## config.mk

```make
export PLATFORM = asap7
export DESIGN_NAME = seg_scan_decoder
export DESIGN_NICKNAME = d
export VERILOG_FILES = /design/src/rtl/seg_pkg.sv /design/src/rtl/seg7_to_hex.sv /design/src/rtl/seg_scan_decoder.sv
export SDC_FILE = /design/constraint.sdc
export NUM_CORES = 1
export LEC_CHECK = 0
export ABC_CLOCK_PERIOD_IN_PS = 730
export BUFFER_PORTS_ARGS = -buffer_cell BUFx2_ASAP7_75t_R
export CAP_MARGIN = 20
export CORE_ASPECT_RATIO = 0.5
export CORE_MARGIN = 1
export CORE_UTILIZATION = 38
export CORNER = WC
export CTS_BUF_LIST = BUFx16f_ASAP7_75t_R
export DETAILED_ROUTE_END_ITERATION = 8
export PLACE_DENSITY_LB_ADDON = 0.08
export SYNTH_ARGS = -nofsm -noshare
export SYNTH_HDL_FRONTEND = slang
export SYNTH_SLANG_ARGS = --single-unit
```

## constraint.sdc

```tcl
# times in ps, capacitances in fF
create_clock -name clk -period 730 [get_ports clk]
set_clock_uncertainty 20 [all_clocks]
set_input_delay 36.5 -clock clk [delete_from_list [all_inputs] [get_ports clk]]
set_output_delay 36.5 -clock clk [all_outputs]
set_load 10 [all_outputs]
```

## src/rtl/seg_pkg.sv

```systemverilog
// Shared definitions for the seven-segment scan decoder: segment bit positions,
// the hex glyph table (gfedcba, active-low) and scan FSM states.
package seg_pkg;

  localparam int SEG_A  = 0;
  localparam int SEG_B  = 1;
  localparam int SEG_C  = 2;
  localparam int SEG_D  = 3;
  localparam int SEG_E  = 4;
  localparam int SEG_F  = 5;
  localparam int SEG_G  = 6;
  localparam int SEG_DP = 7;

  // Entry k is the active-low glyph for hex digit k.
  localparam logic [15:0][6:0] SEG_TABLE = {
    7'h0E, 7'h06, 7'h21, 7'h46, 7'h03, 7'h08, 7'h10, 7'h00,
    7'h78, 7'h02, 7'h12, 7'h19, 7'h30, 7'h24, 7'h79, 7'h40
  };

  typedef enum logic [1:0] {
    ST_IDLE   = 2'd0,
    ST_SETTLE = 2'd1,
    ST_HOLD   = 2'd2
  } scan_state_e;

  function automatic logic anode_legal(input logic [3:0] a);
    return (a == 4'b1110) || (a == 4'b1101) || (a == 4'b1011) || (a == 4'b0111);
  endfunction

  function automatic logic [1:0] anode_idx(input logic [3:0] a);
    logic [1:0] idx;
    idx = 2'd0;
    case (a)
      4'b1101: idx = 2'd1;
      4'b1011: idx = 2'd2;
      4'b0111: idx = 2'd3;
      default: idx = 2'd0;
    endcase
    return idx;
  endfunction

endpackage

```

## src/rtl/seg7_to_hex.sv

```systemverilog
// Combinational glyph decoder: active-low gfedcba pattern -> {valid, hex nibble}.
// Patterns outside the table report valid=0 with nibble 0.
module seg7_to_hex
  import seg_pkg::*;
(
  input  logic [6:0] i_pat,
  output logic       o_valid,
  output logic [3:0] o_nib
);

  always_comb begin
    o_valid = 1'b0;
    o_nib   = 4'h0;
    for (int k = 0; k < 16; k++) begin
      if (i_pat == SEG_TABLE[k]) begin
        o_valid = 1'b1;
        o_nib   = 4'(k);
      end
    end
  end

endmodule

```

## src/rtl/seg_scan_decoder.sv

```systemverilog
// Rebuilds four hex digits from a scanned, active-low seg/anode display bus.
// Optional decimal-point capture is enabled by defining SEG_DP_CAPTURE_EN.
module seg_scan_decoder
  import seg_pkg::*;
#(
  parameter int SETTLE_CYCLES  = 4,
  parameter int TIMEOUT_CYCLES = 1000000
) (
  input  logic        clk,
  input  logic        rst,
  input  logic [7:0]  seg_in,
  input  logic [3:0]  anode_in,
  output logic [15:0] digits_out,
  output logic        frame_valid,
  output logic        frame_err,
  output logic        stall,
  output logic [3:0]  dp_out
);

  localparam int CNT_W = $clog2(TIMEOUT_CYCLES + 1);
  localparam logic [CNT_W-1:0] SETTLE_C  = CNT_W'(SETTLE_CYCLES);
  localparam logic [CNT_W-1:0] TIMEOUT_C = CNT_W'(TIMEOUT_CYCLES);

  logic [3:0]       r_anode_q, r_anode_d;
  logic [6:0]       r_seg_q;
  scan_state_e      r_state;
  logic [CNT_W-1:0] r_cnt;
  logic [3:0][3:0]  r_slot;
  logic [3:0]       r_mask;
  logic             r_acc;
  logic [15:0]      r_digits;
  logic             r_fv, r_ferr, r_stall;

  scan_state_e      w_state_nxt;
  logic [CNT_W-1:0] w_cnt_nxt, w_cnt_inc;
  logic             w_changed, w_legal, w_sample, w_to_hit, w_frame;
  logic [1:0]       w_idx;
  logic             w_dec_valid;
  logic [3:0]       w_dec_nib;

  assign w_changed = (r_anode_q != r_anode_d);
  assign w_legal   = anode_legal(r_anode_q);
  assign w_idx     = anode_idx(r_anode_q);
  assign w_frame   = (r_mask == 4'hF);
  assign w_cnt_inc = (r_cnt == TIMEOUT_C) ? r_cnt : r_cnt + CNT_W'(1);

  seg7_to_hex u_dec (
    .i_pat   (r_seg_q),
    .o_valid (w_dec_valid),
    .o_nib   (w_dec_nib)
  );

  // The counter measures cycles since the last anode change; SETTLE reuses it
  // for settling, HOLD/IDLE let it run on toward the stall threshold.
  always_comb begin
    w_state_nxt = r_state;
    w_cnt_nxt   = w_cnt_inc;
    w_sample    = 1'b0;
    if (w_changed) begin
      w_cnt_nxt   = CNT_W'(1);
      w_state_nxt = w_legal ? ST_SETTLE : ST_IDLE;
    end else begin
      case (r_state)
        ST_IDLE: begin
          if (w_legal) begin
            w_cnt_nxt   = CNT_W'(1);
            w_state_nxt = ST_SETTLE;
          end
        end
        ST_SETTLE: begin
          if (r_cnt >= SETTLE_C) begin
            w_sample    = 1'b1;
            w_state_nxt = ST_HOLD;
          end
        end
        default: ;
      endcase
    end
  end

  assign w_to_hit = (w_cnt_nxt == TIMEOUT_C) && (r_cnt != TIMEOUT_C);

  always_ff @(posedge clk or posedge rst) begin
    if (rst) begin
      r_anode_q <= 4'hF;
      r_anode_d <= 4'hF;
      r_seg_q   <= 7'h7F;
      r_state   <= ST_IDLE;
      r_cnt     <= '0;
    end else begin
      r_anode_q <= anode_in;
      r_anode_d <= r_anode_q;
      r_seg_q   <= seg_in[SEG_G:SEG_A];
      r_state   <= w_state_nxt;
      r_cnt     <= w_cnt_nxt;
    end
  end

  always_ff @(posedge clk or posedge rst) begin
    if (rst) begin
      r_slot   <= '0;
      r_mask   <= '0;
      r_acc    <= 1'b0;
      r_digits <= '0;
      r_fv     <= 1'b0;
      r_ferr   <= 1'b0;
      r_stall  <= 1'b0;
    end else begin
      r_fv <= 1'b0;
      if (w_changed)     r_stall <= 1'b0;
      else if (w_to_hit) r_stall <= 1'b1;

      if (w_frame) begin
        r_digits <= r_slot;
        r_ferr   <= r_acc;
        r_fv     <= 1'b1;
        r_mask   <= '0;
        r_acc    <= 1'b0;
      end else if (w_to_hit) begin
        r_mask <= '0;
        r_acc  <= 1'b0;
      end

      // Sample last so a capture is never lost to a same-cycle clear.
      if (w_sample) begin
        r_slot[w_idx] <= w_dec_valid ? w_dec_nib : 4'h0;
        r_mask[w_idx] <= 1'b1;
        if (!w_dec_valid) r_acc <= 1'b1;
      end
    end
  end

`ifdef SEG_DP_CAPTURE_EN
  logic       r_seg_dp;
  logic [3:0] r_dp_slot, r_dp_out;

  always_ff @(posedge clk or posedge rst) begin
    if (rst) begin
      r_seg_dp  <= 1'b1;
      r_dp_slot <= '0;
      r_dp_out  <= '0;
    end else begin
      r_seg_dp <= seg_in[SEG_DP];
      if (w_frame)  r_dp_out <= r_dp_slot;
      if (w_sample) r_dp_slot[w_idx] <= ~r_seg_dp;
    end
  end

  assign dp_out = r_dp_out;
`else
  logic w_unused_dp;
  assign w_unused_dp = seg_in[SEG_DP];
  assign dp_out      = 4'b0000;
`endif

  assign digits_out  = r_digits;
  assign frame_valid = r_fv;
  assign frame_err   = r_ferr;
  assign stall       = r_stall;

endmodule
```

Yosys cells after proc, flatten, opt, wreduce, memory -nomap -nowiden
Index checks and enable logic that the tools add are counted.
{"block": "op_classes", "addsub": 1, "n_mul": 0, "div": 0, "magnitude_cmp": 3, "eq_ne": 27, "n_shift": 0, "mux": 60, "bitwise": 1, "reduce_logical": 10}
{"operator": "$mux 20", "count": 4}
{"operator": "$mux 4", "count": 13}
{"operator": "$eq 20x20->1 const B", "count": 2}
{"operator": "$mux 1", "count": 29}
{"operator": "$eq 7x7->1 const B", "count": 4}
{"operator": "$eq 7x5->1 const B", "count": 3}
{"operator": "$eq 7x6->1 const B", "count": 3}
{"operator": "$add 20x1->20 const B", "count": 1}
{"operator": "$ge 20x3->1 const B", "count": 1}
{"operator": "$ne 20x20->1 const B", "count": 1}
{"operator": "$bwmux 16", "count": 1}
{"operator": "$eq 4x4->1 const B", "count": 4}
{"operator": "$eq 7x2->1 const B", "count": 2}
{"operator": "$eq 7x4->1 const B", "count": 2}
{"operator": "$mux 3", "count": 4}
{"operator": "$mux 2", "count": 5}
{"operator": "$demux 4 s2", "count": 1}
{"operator": "$eq 7x3->1 const B", "count": 1}
{"operator": "$logic_not 7->1", "count": 1}
{"operator": "$ne 3x3->1 const B", "count": 2}
{"operator": "$pmux 2 s3", "count": 1}
{"operator": "$eq 4x3->1 const B", "count": 1}
{"operator": "$ne 4x4->1", "count": 1}
{"operator": "$or 4x4->4", "count": 1}
{"operator": "11 further kinds", "count": 14}
{"block": "totals", "ff_bits": 77, "latchBits": 0, "ram_bits": 0, "rom_bits": 0, "inputBits": 14, "out_inout_bits": 23, "elab_cells": 117, "memories": 0}

Depth between registers and ports, before layout
Gate-level depths: netlist of the first run.
{"block": "depth", "ltp_word": 19, "mapped_depth": 10, "mapped_depth_nobuf": 6}

Cells and area by module
A second synthesis of the first run with hierarchy kept.
{"block": "unflattened", "cells_unflattened": 387, "area_unflattened_um2": 57.329}
{"mod": "seg_scan_decoder", "instances": 1, "cells_each": 331, "area_each_um2": 52.153, "seq_area_each_um2": 29.189}
{"mod": "seg7_to_hex", "instances": 1, "cells_each": 56, "area_each_um2": 5.176, "seq_area_each_um2": 0.000}

Least setup slack after synthesis of the first run
No wires, ideal clock.
{"block": "synth_path", "kind": "register -> register", "from": "reg r_cnt[3]", "to": "reg r_mask[3]", "setup_ps": 10.9, "arrival_ps": 585.6, "slack_ps": 113.5, "stages_incl_launch_ff": 10, "synth_period_minus_slack_ps": 616.5, "path_cell_list": "DFFASRHQNx1 BUFx6f OR5x1 BUFx3 OR4x1 XNOR2x1 OR4x1 OR5x1 AO32x1 BUFx3"}
{"block": "synth_between", "elab_chain_cells": 11, "word_cells_on_any_way": 17, "cone_classes": "add/sub (1); order compare (1); eq/ne (3); mux (10); bitwise (1); reduce/logical (1)"}
{"item": "from (decl)", "line_no": "seg_scan_decoder.sv:27", "rtl": "logic [CNT_W-1:0] r_cnt;"}
{"item": "from (signal assigned)", "line_no": "seg_scan_decoder.sv:95", "rtl": "r_cnt <= w_cnt_nxt;"}
{"item": "$add 20x1->20 or $eq 20x20->1 (tied branches)", "line_no": "seg_scan_decoder.sv:45", "rtl": "assign w_cnt_inc = (r_cnt == TIMEOUT_C) ? r_cnt : r_cnt + CNT_W'(1);"}
{"item": "$mux 20", "line_no": "seg_scan_decoder.sv:45"}
{"item": "$mux 20", "line_no": "seg_scan_decoder.sv:65", "rtl": "if (w_legal) begin"}
{"item": "$mux 20", "line_no": "seg_scan_decoder.sv:63", "rtl": "case (r_state)"}
{"item": "$mux 20", "line_no": "seg_scan_decoder.sv:59", "rtl": "if (w_changed) begin"}
{"item": "$eq 20x20->1", "line_no": "seg_scan_decoder.sv:81", "rtl": "assign w_to_hit = (w_cnt_nxt == TIMEOUT_C) && (r_cnt != TIMEOUT_C);"}
{"item": "$logic_and 1x1->1", "line_no": "seg_scan_decoder.sv:81"}
{"item": "$mux 4", "line_no": "seg_scan_decoder.sv:119", "rtl": "end else if (w_to_hit) begin"}
{"item": "$mux 4", "line_no": "seg_scan_decoder.sv:113", "rtl": "if (w_frame) begin"}
{"item": "$or 4x4->4 (no source line)"}
{"item": "$mux 4 *", "line_no": "seg_scan_decoder.sv:125", "rtl": "if (w_sample) begin"}
{"item": "to (signal assigned)", "line_no": "seg_scan_decoder.sv:117", "rtl": "r_mask <= '0;"}
{"item": "to (signal assigned)", "line_no": "seg_scan_decoder.sv:120", "rtl": "r_mask <= '0;"}
{"item": "to (signal, indexed assignment)", "line_no": "seg_scan_decoder.sv:127", "rtl": "r_mask[w_idx] <= 1'b1;"}
{"item": "to (decl)", "line_no": "seg_scan_decoder.sv:29", "rtl": "logic [3:0] r_mask;"}
Mark *: on every way between the ends. The rest lies on a longest branch, timed or not.
A chain may end at the register's enable or synchronous reset.

Worst setup path after layout of the first run
{"block": "layout_path", "from": "reg r_cnt[4]", "to": "reg r_mask[3]"}
Same word-level chain as after synthesis.

==> impl_metrics.toml, run 1 <==
[clock_tree]
clkLatencyLatePin_ps = 66
cts_buffers = 9
clock_sinks = 77
path_clk_slew_ps = 16
cts_tree = "built"
cts_buffer_depth = 2
root_buffer = "BUFx16f"
htree_levels = 3
cts_resized = 0

[sta]
period_share_pct = 87.3
fmax_ghz = 1.57
worst_pin_slew_ps = 241
slew_viol_final = 0
rsz0062_at_grt = "no"
max-slew-margin-rel_pct = 24.7
hold_viol_final = 0
final.setup.worst_slack_ps = 92.6
setup_tns_ps = 0
setup_violations = 0
final.min_clock_period_ps = 637

[worst_setup_path]
worst_path_max_delay_cell = "DFFASRHQNx1"
path_depth = 6
cp_data_required_time_ps = 763
crit_buf_inv = 0
reg2reg_depth = 6
path_delay_family = "simple AND/OR/NAND/NOR gates"
path_class = "register to register"
setup.worst_path.end = "r_mask[3]$_DFF_PP0_"
cp-start-kind = "register"
crit_arrival_ps = 671
r2r_slack_ps = 93
cp_max_fo = 7
crit_path_cell_trace = "OR5x1 -> OR4x1 -> XNOR2x1 -> OR4x1 -> OR5x1 -> AO32x1"
worstSetupStartpoint = "r_cnt[4]$_DFF_PP0_"
r2r_start = "r_cnt[4]$_DFF_PP0_"
reg2reg_to = "r_mask[3]$_DFF_PP0_"
endpoint_kind = "register"
slowest_delay_ps = 121

[synthesis]
syn_avg_cell_area_um2 = 0.150
synth.distinct_cells = 30
synth-warning-count = 1
synth_xor_xnor_area_share_pct = 4.52
synthCells = 382
synth-simple-area-share_pct = 22.2
syn_area_um2 = 57.1
yosysSeqAreaShare_pct = 51.1
synth-compound-area-share_pct = 14.7
yosys-top-cells-area = "DFFASRHQNx1, OA21x2, NAND2x1"
synth_seq_cells = 77
synthAdderAreaFrac_pct = 0
synth_comb_area_leader = "simple AND/OR/NAND/NOR gates"
synth_top_area_share_pct = 51.1
yosysTopAreaCell = "DFFASRHQNx1"

[power]
powerDensity_mw_per_mm2 = 2750
vdd_drop_max_mv = 1.49
power.leakage_nw = 728

[placed_design]
place.gp.congestion = 0.531
post-place-ws_ps = 102
dp_hpwl_um = 659
io_buffers = 31

[floorplanning]
row_count = 31
initial_core_util_pct = 39.5
die_y_um = 10.7
top_level_ports = 37
die_area_um2 = 206
core_area_um2 = 145
die_w_um = 19.3

[detailed_routing]
wl_per_cell_um = 1.74
drc = 0
dr.pass1.iters = 4
drt-initial-drc-count = 107
via_count = 3762
totalWireLength_um = 985
ant_nets = 0
drt-vias-per-instance = 6.65

[global_routing]
overflow = 0
grt_pass1_wl_mm = 1.61
grt_max_degree = 49
grt_pass1_vias = 3377
grt_usage_pct = 6.23

[finish]
final_cell_mix = "DFFASRHQNx1, TIEHIx1, BUFx2"
area_delta_synth_final_pct = 18.5
antenna_cells = 0
drive_above_1_share_pct = 29.6
nets = 514

[job]
maxCapViolations = 0

[min_path]
min-delay-path-class = "primary input to register"

[run_status]
status = "complete, no violations"
[area by class of cell]
class                   instances  area, µm²
clock inverters                 6      0.394
fillers                       748       76.9
repair buffers                 56       4.13
well taps                      62       1.81
tie cells                      81       3.54
multi-input cells             228       23.7
clock buffers                   9       2.89
flip-flops and latches         77       29.2
inverters                      47       2.10
[worst min-delay path, stage by stage]
cell	delay [ps]
BUFx2	23
BUFx2	26
BUFx2	27
[report_power, final]
part | switching, mW | internal, mW | total (mW) | leakage (nW)
sequential | 0.00239 | 0.0599 | 0.0624 | 150
clock | 0.0407 | 0.0681 | 0.109 | 69.0
combinational | 0.00891 | 0.00532 | 0.0147 | 509
total | 0.0520 | 0.133 | 0.186 | 728
[synth_stat cells]
library cell and number:
AOI21x1 2, TIELOx1 1, NOR2x1 11, XNOR2x1 1, AO32x1 2, BUFx2 25, BUFx6f 1, BUFx3 2
NAND2x1 40, AO21x1 10, AND3x1 21, INVx1 47, TIEHIx1 1, AND5x1 4, OAI21x1 10, XOR2x2 12
OAI22x1 1, OR2x2 6, DFFASRHQNx1 77, OR3x1 10, NAND3x1 1, AND4x1 14, AND2x2 9, OR5x1 6
OA211x2 9, XNOR2x2 3, AO211x2 1, OR4x1 14, OA21x2 37, AOI211x1 4
[state kept, by name (all words and copies together) (netlist names)]
signal       cells
r_acc            1
frame_valid      1
frame_err        1
stall            1
r_anode_q        4
digits_out      16
r_cnt           20
r_slot          16
r_seg_q          7
r_state          2
r_mask           4
r_anode_d        4
[cell families after synthesis]
logic type / count (synthesis)
flops: 77
xor+xnor: 16
compound gates: 76
simple gates: 136
other cells: 2
buf+inv: 75
[repair_timing]
item | 4_1_cts | 5_1_grt
setup buffers | 0 | 0
hold buffers | 22 | 0
hold endpoints to repair | 11 | 0
[layer usage]
metal  wire length, µm  share of wire, %  vias up  track usage [%]
M5                  31               3.1        0             2.04
M4                  64               6.5       37             2.09
M6                   0                 0        0                0
M7                   0                 0        -                0
M3                 467                47      152             11.7
M2                 422                43     2135             14.8
M1                   -                 -     1438                -
[worst min-delay path by stage]
stage | to | start | depth (start not counted) | slack, ps
detailed placement | r_anode_q[3]$_DFF_PP1_ | anode_in[3] | 1 | 23
finish | r_seg_q[6]$_DFF_PP1_ | seg_in[6] | 3 | 6
floorplan | r_anode_q[0]$_DFF_PP1_ | anode_in[0] | 0 | -2
global route | r_anode_q[1]$_DFF_PP1_ | anode_in[1] | 3 | 4
CTS | r_seg_q[6]$_DFF_PP1_ | seg_in[6] | 3 | 2
global placement | r_seg_q[6]$_DFF_PP1_ | seg_in[6] | 1 | 23
[through the flow]
stage / area, µm² / total power [mW] / util (%) / instances / hold slack (ps)
CTS: 67.7 / 0.188 / 46.8 / 566 / 2.07
floorplan: 60.6 / 0.0751 / - / 461 / -2.36
global route: 67.7 / 0.192 / 46.8 / 566 / 4.45
detailed placement: 62.8 / 0.0766 / 43.4 / 529 / 23.4
finish: 67.7 / 0.186 / 46.8 / 566 / 6.18
global placement: 62.8 / 0.0766 / 43.4 / 529 / 23.2
Power figures use the tool's default switching activity.
==> run 2: changes to the inputs <==
--- a/config.mk
+++ b/config.mk
@@ -5,14 +5,16 @@
 export SDC_FILE = /design/constraint.sdc
 export NUM_CORES = 1
 export LEC_CHECK = 0
+export ABC_AREA = 1
 export ABC_CLOCK_PERIOD_IN_PS = 730
 export BUFFER_PORTS_ARGS = -buffer_cell BUFx2_ASAP7_75t_R
 export CAP_MARGIN = 20
 export CORE_ASPECT_RATIO = 0.5
 export CORE_MARGIN = 1
-export CORE_UTILIZATION = 38
+export CORE_UTILIZATION = 25
 export CORNER = WC
 export CTS_BUF_LIST = BUFx16f_ASAP7_75t_R
+export CTS_CLUSTER_SIZE = 30
 export DETAILED_ROUTE_END_ITERATION = 8
 export PLACE_DENSITY_LB_ADDON = 0.08
 export SYNTH_ARGS = -nofsm -noshare
==> run 2 against run 1 <==
- synthesized cell count is 25% higher
- core utilization is 16 points lower
- final area is 19% higher
- the run now ends with negative hold slack unresolved
- final cell count is 26% higher
- critical endpoint is now stall$_DFFE_PP0P_
- setup slack better by 17 ps
==> impl_metrics.toml, run 2 <==
[worst_setup_path]
r2r_slack_ps = 110
crit_arrival_ps = 656
path_class = "register to register"
path_depth = 11
crit_buf_inv = 2
endpoint_kind = "register"
r2r_start = "r_anode_q[2]$_DFF_PP1_"
reg2reg_depth = 11
worst_path_max_delay_cell = "DFFASRHQNx1"
cp-start-kind = "register"
setup.worst_path.end = "stall$_DFFE_PP0P_"
path_delay_family = "simple AND/OR/NAND/NOR gates"
cp_data_required_time_ps = 766
reg2reg_to = "stall$_DFFE_PP0P_"
worstSetupStartpoint = "r_anode_q[2]$_DFF_PP1_"
cp_max_fo = 11
slowest_delay_ps = 140
crit_path_cell_trace = "NOR2x2 -> NAND3x1 -> INVx1 -> NOR3x1 -> OAI21x1 -> BUFx2 -> NOR3x1 -> NAND2x1 -> NOR2x1 -> NAND2x1 -> AOI21x1"

[detailed_routing]
ant_nets = 0
drc = 0
drt-vias-per-instance = 6.00
totalWireLength_mm = 1.31
dr.pass1.iters = 3
wl_per_cell_um = 1.83
via_count = 4276
drt-initial-drc-count = 96

[placed_design]
dp_hpwl_um = 961
place_area_um2 = 74.7
place.gp.congestion = 0.525
io_buffers = 31
post-place-ws_ps = 102

[floorplanning]
die_area_um2 = 342
die_w_um = 25.2
row_count = 42
die_y_um = 13.6
initial_core_util_pct = 25.6
top_level_ports = 37
core_area_um2 = 262

[clock_tree]
cts_buffer_depth = 2
root_buffer = "BUFx16f"
clock_sinks = 77
path_clk_slew_ps = 16
cts_setup_buffers = 0
cts_tree = "built"
htree_levels = 3
cts_buffers = 9
clkLatencyLatePin_ps = 71

[run_status]
violations = "negative hold slack"
status = "complete, but fails checks"

[synthesis]
synth_top_area_share_pct = 43.5
synth.distinct_cells = 34
synth_seq_cells = 77
async_flop_share_pct = 100
yosysSeqAreaShare_pct = 43.5
yosys-top-cells-count = "INVx1, DFFASRHQNx1, NOR2x1, NAND2x1, AO21x1"
syn_area_um2 = 67.2
syn_avg_cell_area_um2 = 0.141
ys.flop_type = "DFFASRHQNx1"
yosys-top-cells-area = "DFFASRHQNx1, NOR2x1, NAND2x1"
synth_most_common_cell = "INVx1"
yosysTopAreaCell = "DFFASRHQNx1"
synth-warning-count = 1
synthCells = 477

[finish]
final_util_pct = 30.8
area_delta_synth_final_pct = 20.2
top_register = "r_cnt"
fin_area_um2 = 80.7
nets = 638
largest_reg_flops = 20
antenna_cells = 0
drive_above_1_share_pct = 25.9
layout_commonest_cell = "INVx1"
final.fill_count = 1282
final_cell_mix = "INVx1, DFFASRHQNx1, TIEHIx1"

[global_routing]
grt_max_degree = 51
grt_pass1_vias = 4087
grt_pass1_wl_mm = 2.12
grt_usage_pct = 5.06
overflow = 0

[sta]
period_share_pct = 84.9
fmax_ghz = 1.61
final.setup.worst_slack_ps = 110
setup_violations = 0
max-slew-margin-rel_pct = 36.3
setup_tns_ps = 0
hold_viol_final = 3
final.min_clock_period_ps = 620
slew_viol_final = 0
rsz0062_at_grt = "no"
worst_pin_slew_ps = 204
hold_ws_ps = -1.18

[power]
powerDensity_mw_per_mm2 = 2400
power.leakage_nw = 834
vdd_drop_max_mv = 1.08

[job]
maxCapViolations = 0

[min_path]
min-delay-path-class = "primary input to async pin"
==> run 2: cell types whose count changed after synthesis, moves of 10 or more <==
cell,before,now
AO21x1,10,21
AOI21x1,2,18
BUFx2,25,8
INVx1,47,78
NAND2x2,0,18
NAND3x1,1,12
NOR2x1,11,67
NOR2x2,0,15
OA21x2,37,15
OR4x1,14,4
==> run 2: kinds of logic after synthesis <==
logic type             synth area share (%)
AND/OR/NAND/NOR                        35.0
flip-flops                             43.5
XOR/XNOR                               2.39
other                                 0.130
buffers and inverters                  7.10
AO/OA/AOI/OAI                          11.9
==> run 2: final cells by class <==
type	instances	area (µm²)	share of cell area, %
Timing Repair Buffer	69	5.12	6.34
Clock buffer	9	2.89	3.58
Tie cell	81	3.54	4.39
Inverter	82	3.73	4.62
Clock inverter	7	0.714	0.885
Sequential cell	77	29.2	36.2
Multi-Input combinational cell	304	33.1	41.0
Tap cell	84	2.45	3.03
==> run 2: stage by stage <==
step | std cells | total power [mW]
detailed placement | 664 | 0.0795
global route | 713 | 0.203
floorplan | 556 | 0.0771
CTS | 712 | 0.198
finish | 713 | 0.194
global placement | 664 | 0.0794
==> run 2: power by group <==
group | internal (mW) | switching [mW]
clock | 0.0689 | 0.0446
combinational | 0.00618 | 0.0116
sequential | 0.0600 | 0.00193
total | 0.135 | 0.0581
==> run 2: timing repair <==
action / in CTS / in global routing
hold buffers: 32 / 1
resized for setup: 0 / 0
hold endpoints to repair: 11 / 1
==> run 2: per-layer routing <==
layer  GRT usage [%]  wire length [µm]
M4              2.40                58
M3              9.96               648
M7                 0                 0
M6                 0                 0
M2              11.0               566
M5              1.37                33
==> run 2: worst min-delay path by stage <==
stage / endpoint / from / cells after the start
5_1_grt: r_cnt[14]$_DFF_PP0_ / rst / 2
2_1_floorplan: r_anode_q[0]$_DFF_PP1_ / anode_in[0] / 0
4_1_cts: r_anode_q[3]$_DFF_PP1_ / anode_in[3] / 3
3_5_place_dp: r_seg_q[2]$_DFF_PP1_ / seg_in[2] / 1
6_report: r_cnt[14]$_DFF_PP0_ / rst / 2
3_3_place_gp: r_seg_q[1]$_DFF_PP1_ / seg_in[1] / 1
==> run 2: worst register-to-register path: stages, from the launching register on <==
cell and delay [ps]:
DFFASRHQNx1 140, NOR2x2 45, NAND3x1 28, INVx1 25
NOR3x1 30, OAI21x1 96, BUFx2 96, NOR3x1 36
NAND2x1 27, NOR2x1 25, NAND2x1 23, AOI21x1 16
==> run 3: changes to the inputs <==
--- a/config.mk
+++ b/config.mk
@@ -6,7 +6,7 @@
 export NUM_CORES = 1
 export LEC_CHECK = 0
 export ABC_AREA = 1
-export ABC_CLOCK_PERIOD_IN_PS = 730
+export ABC_CLOCK_PERIOD_IN_PS = 530
 export BUFFER_PORTS_ARGS = -buffer_cell BUFx2_ASAP7_75t_R
 export CAP_MARGIN = 20
 export CORE_ASPECT_RATIO = 0.5
==> constraint.sdc (replaced) <==
# times in ps, capacitances in fF
create_clock -name clk -period 530 [get_ports clk]
set_clock_uncertainty 20 [all_clocks]
set_input_delay 26.5 -clock clk [delete_from_list [all_inputs] [get_ports clk]]
set_output_delay 26.5 -clock clk [all_outputs]
set_load 10 [all_outputs]
==> run 3 against run 2 <==
- the flow now finishes without violations
- maximum frequency grew 20%
- largest cell class unchanged
- first-iteration DRC count is 28% lower
- critical path type unchanged
- power increased by 39%
- highest routed layer unchanged
- sequential share of layout area fell by 2.2 points
- global-route usage rose by 0.23 points
- largest power group unchanged
- clock power increased by 38%
==> impl_metrics.toml, run 3 (same netlist as run 2, synthesis figures left out) <==
[run_status]
status = "complete, no violations"

[sta]
final.min_clock_period_ps = 516
fmax_ghz = 1.94
period_share_pct = 97.3
slew_viol_final = 0
max-slew-margin-rel_pct = 34.7
hold_ws_ps = 5.44
setup_violations = 0
hold_viol_final = 0
worst_pin_slew_ps = 209
rsz0062_at_grt = "yes"

[floorplanning]
top_level_ports = 37
core_area_um2 = 262
die_y_um = 13.6
die_w_um = 25.2
initial_core_util_pct = 25.6
row_count = 42
die_area_um2 = 342

[clock_tree]
clkLatencyLatePin_ps = 70
cts_buffer_depth = 2
cts_tree = "built"
clock_sinks = 77
root_buffer = "BUFx16f"
htree_levels = 3
path_clk_slew_ps = 16
cts_buffers = 9

[detailed_routing]
wl_m2_um = 621
totalWireLength_mm = 1.39
dr_wl_m3_um = 682
via_count = 4493
drt-vias-per-instance = 5.80
ant_nets = 0
drc = 0
wl_m4_um = 54
drt-initial-drc-count = 69
wl_per_cell_um = 1.79
dr.pass1.iters = 3

[placed_design]
dp.cells = 709
io_buffers = 31
dp_hpwl_mm = 1.02
place.gp.congestion = 0.530

[worst_setup_path]
cp_data_required_time_ps = 544
crit_buf_inv = 2
r2r_slack_ps = 14
crit_arrival_ps = 529
worst_path_max_delay_cell = "DFFASRHQNx1"
cp-start-kind = "register"
reg2reg_to = "r_mask[3]$_DFF_PP0_"
cp_max_fo = 5
crit_path_cell_trace = "BUFx3 -> NOR2x2 -> AOI22x1 -> NAND3x1 -> AOI21x1 -> BUFx3 -> NAND3x1 -> NOR2x1 -> NAND2x2 -> OAI21x1 -> NAND2x2"
r2r_start = "r_anode_q[0]$_DFF_PP1_"
slowest_delay_ps = 107
path_class = "register to register"
path_delay_family = "simple AND/OR/NAND/NOR gates"
reg2reg_depth = 11
endpoint_kind = "register"

[finish]
nets = 701
drive_above_1_share_pct = 32.6
top_register = "r_cnt"
layout_commonest_cell = "BUFx2"
antenna_cells = 0
final_cell_mix = "BUFx2, INVx1, DFFASRHQNx1, TIEHIx1, NOR2x1"
finalNonFillerCells = 775
area_delta_synth_final_pct = 28.2
final_util_pct = 32.8
largest_reg_flops = 20

[power]
vdd_drop_max_mv = 1.41
powerDensity_mw_per_mm2 = 3140
power.leakage_nw = 973

[global_routing]
grt_usage_pct = 5.29
grt_pass1_wl_mm = 2.20
overflow = 0
grt_max_degree = 47
grt_pass1_vias = 4343

[job]
maxCapViolations = 0

[min_path]
min-delay-path-class = "primary input to async pin"
==> run 3: cell types whose count changed in the layout (fill, tap and decap cells not counted), sizes merged <==
cell and delta:
BUF +62, NOR2 +1, INV -1
==> run 3: metal layers <==
| layer | GRT usage [%] | part of all wire [%] |
|---|---|---|
| M7 | 0 | 0 |
| M6 | 0 | 0 |
| M5 | 1.29 | 2.3 |
| M4 | 2.40 | 3.9 |
| M3 | 10.5 | 49 |
| M2 | 11.6 | 45 |
==> run 3: repair_timing <==
item,in CTS,in global routing
gates resized for setup,0,3
endpoints found under the setup margin,3,17
pin swaps,0,15
endpoints found under the hold margin,40,0
cloned,0,1
hold buffers,34,0
setup buffers,2,14
==> run 3: final cells by class <==
type / instances / area (µm²)
Tie cell: 81 / 3.54
Clock inverter: 6 / 0.685
Multi-Input combinational cell: 305 / 33.2
Fill cell: 1299 / 176
Timing Repair Buffer: 131 / 10.4
Inverter: 82 / 3.73
Clock buffer: 9 / 2.89
Tap cell: 84 / 2.45
Sequential cell: 77 / 29.2
==> run 3: metrics by stage <==
stage / TNS [ps] / area [µm²] / setup WS, ps / total power, mW
2_1_floorplan: 0 / 70.6 / 11.6 / 0.106
3_3_place_gp: 0 / 78.3 / 5.00 / 0.111
3_5_place_dp: 0 / 78.3 / 1.50 / 0.111
4_1_cts: 0 / 84.5 / 4.18 / 0.274
5_1_grt: -68.6 / 86.1 / -12.1 / 0.282
6_report: 0 / 86.1 / 14.4 / 0.271
==> run 3: report_power, final <==
group	switching, mW	total (mW)	internal (mW)
logic	0.0176	0.0290	0.0106
clock network	0.0621	0.157	0.0950
registers	0.00177	0.0845	0.0826
total	0.0814	0.271	0.188
==> run 3: worst min-delay path, cell delays in order <==
cell	delay (ps)
BUFx2	23
BUFx2	30
INVx4	59
==> run 3: worst max-delay path by stage <==
stage | slack (ps) | from | cells past startpoint | to
finish | 14 | r_anode_q[0]$_DFF_PP1_ | 11 | r_mask[3]$_DFF_PP0_
floorplan | 12 | r_anode_q[2]$_DFF_PP1_ | 11 | r_mask[0]$_DFF_PP0_
CTS | 4 | r_cnt[1]$_DFF_PP0_ | 11 | r_mask[3]$_DFF_PP0_
detailed placement | 1 | r_anode_q[0]$_DFF_PP1_ | 11 | r_acc$_DFF_PP0_
global placement | 5 | r_anode_q[0]$_DFF_PP1_ | 11 | r_mask[0]$_DFF_PP0_
global route | -12 | r_anode_q[0]$_DFF_PP1_ | 11 | r_mask[3]$_DFF_PP0_
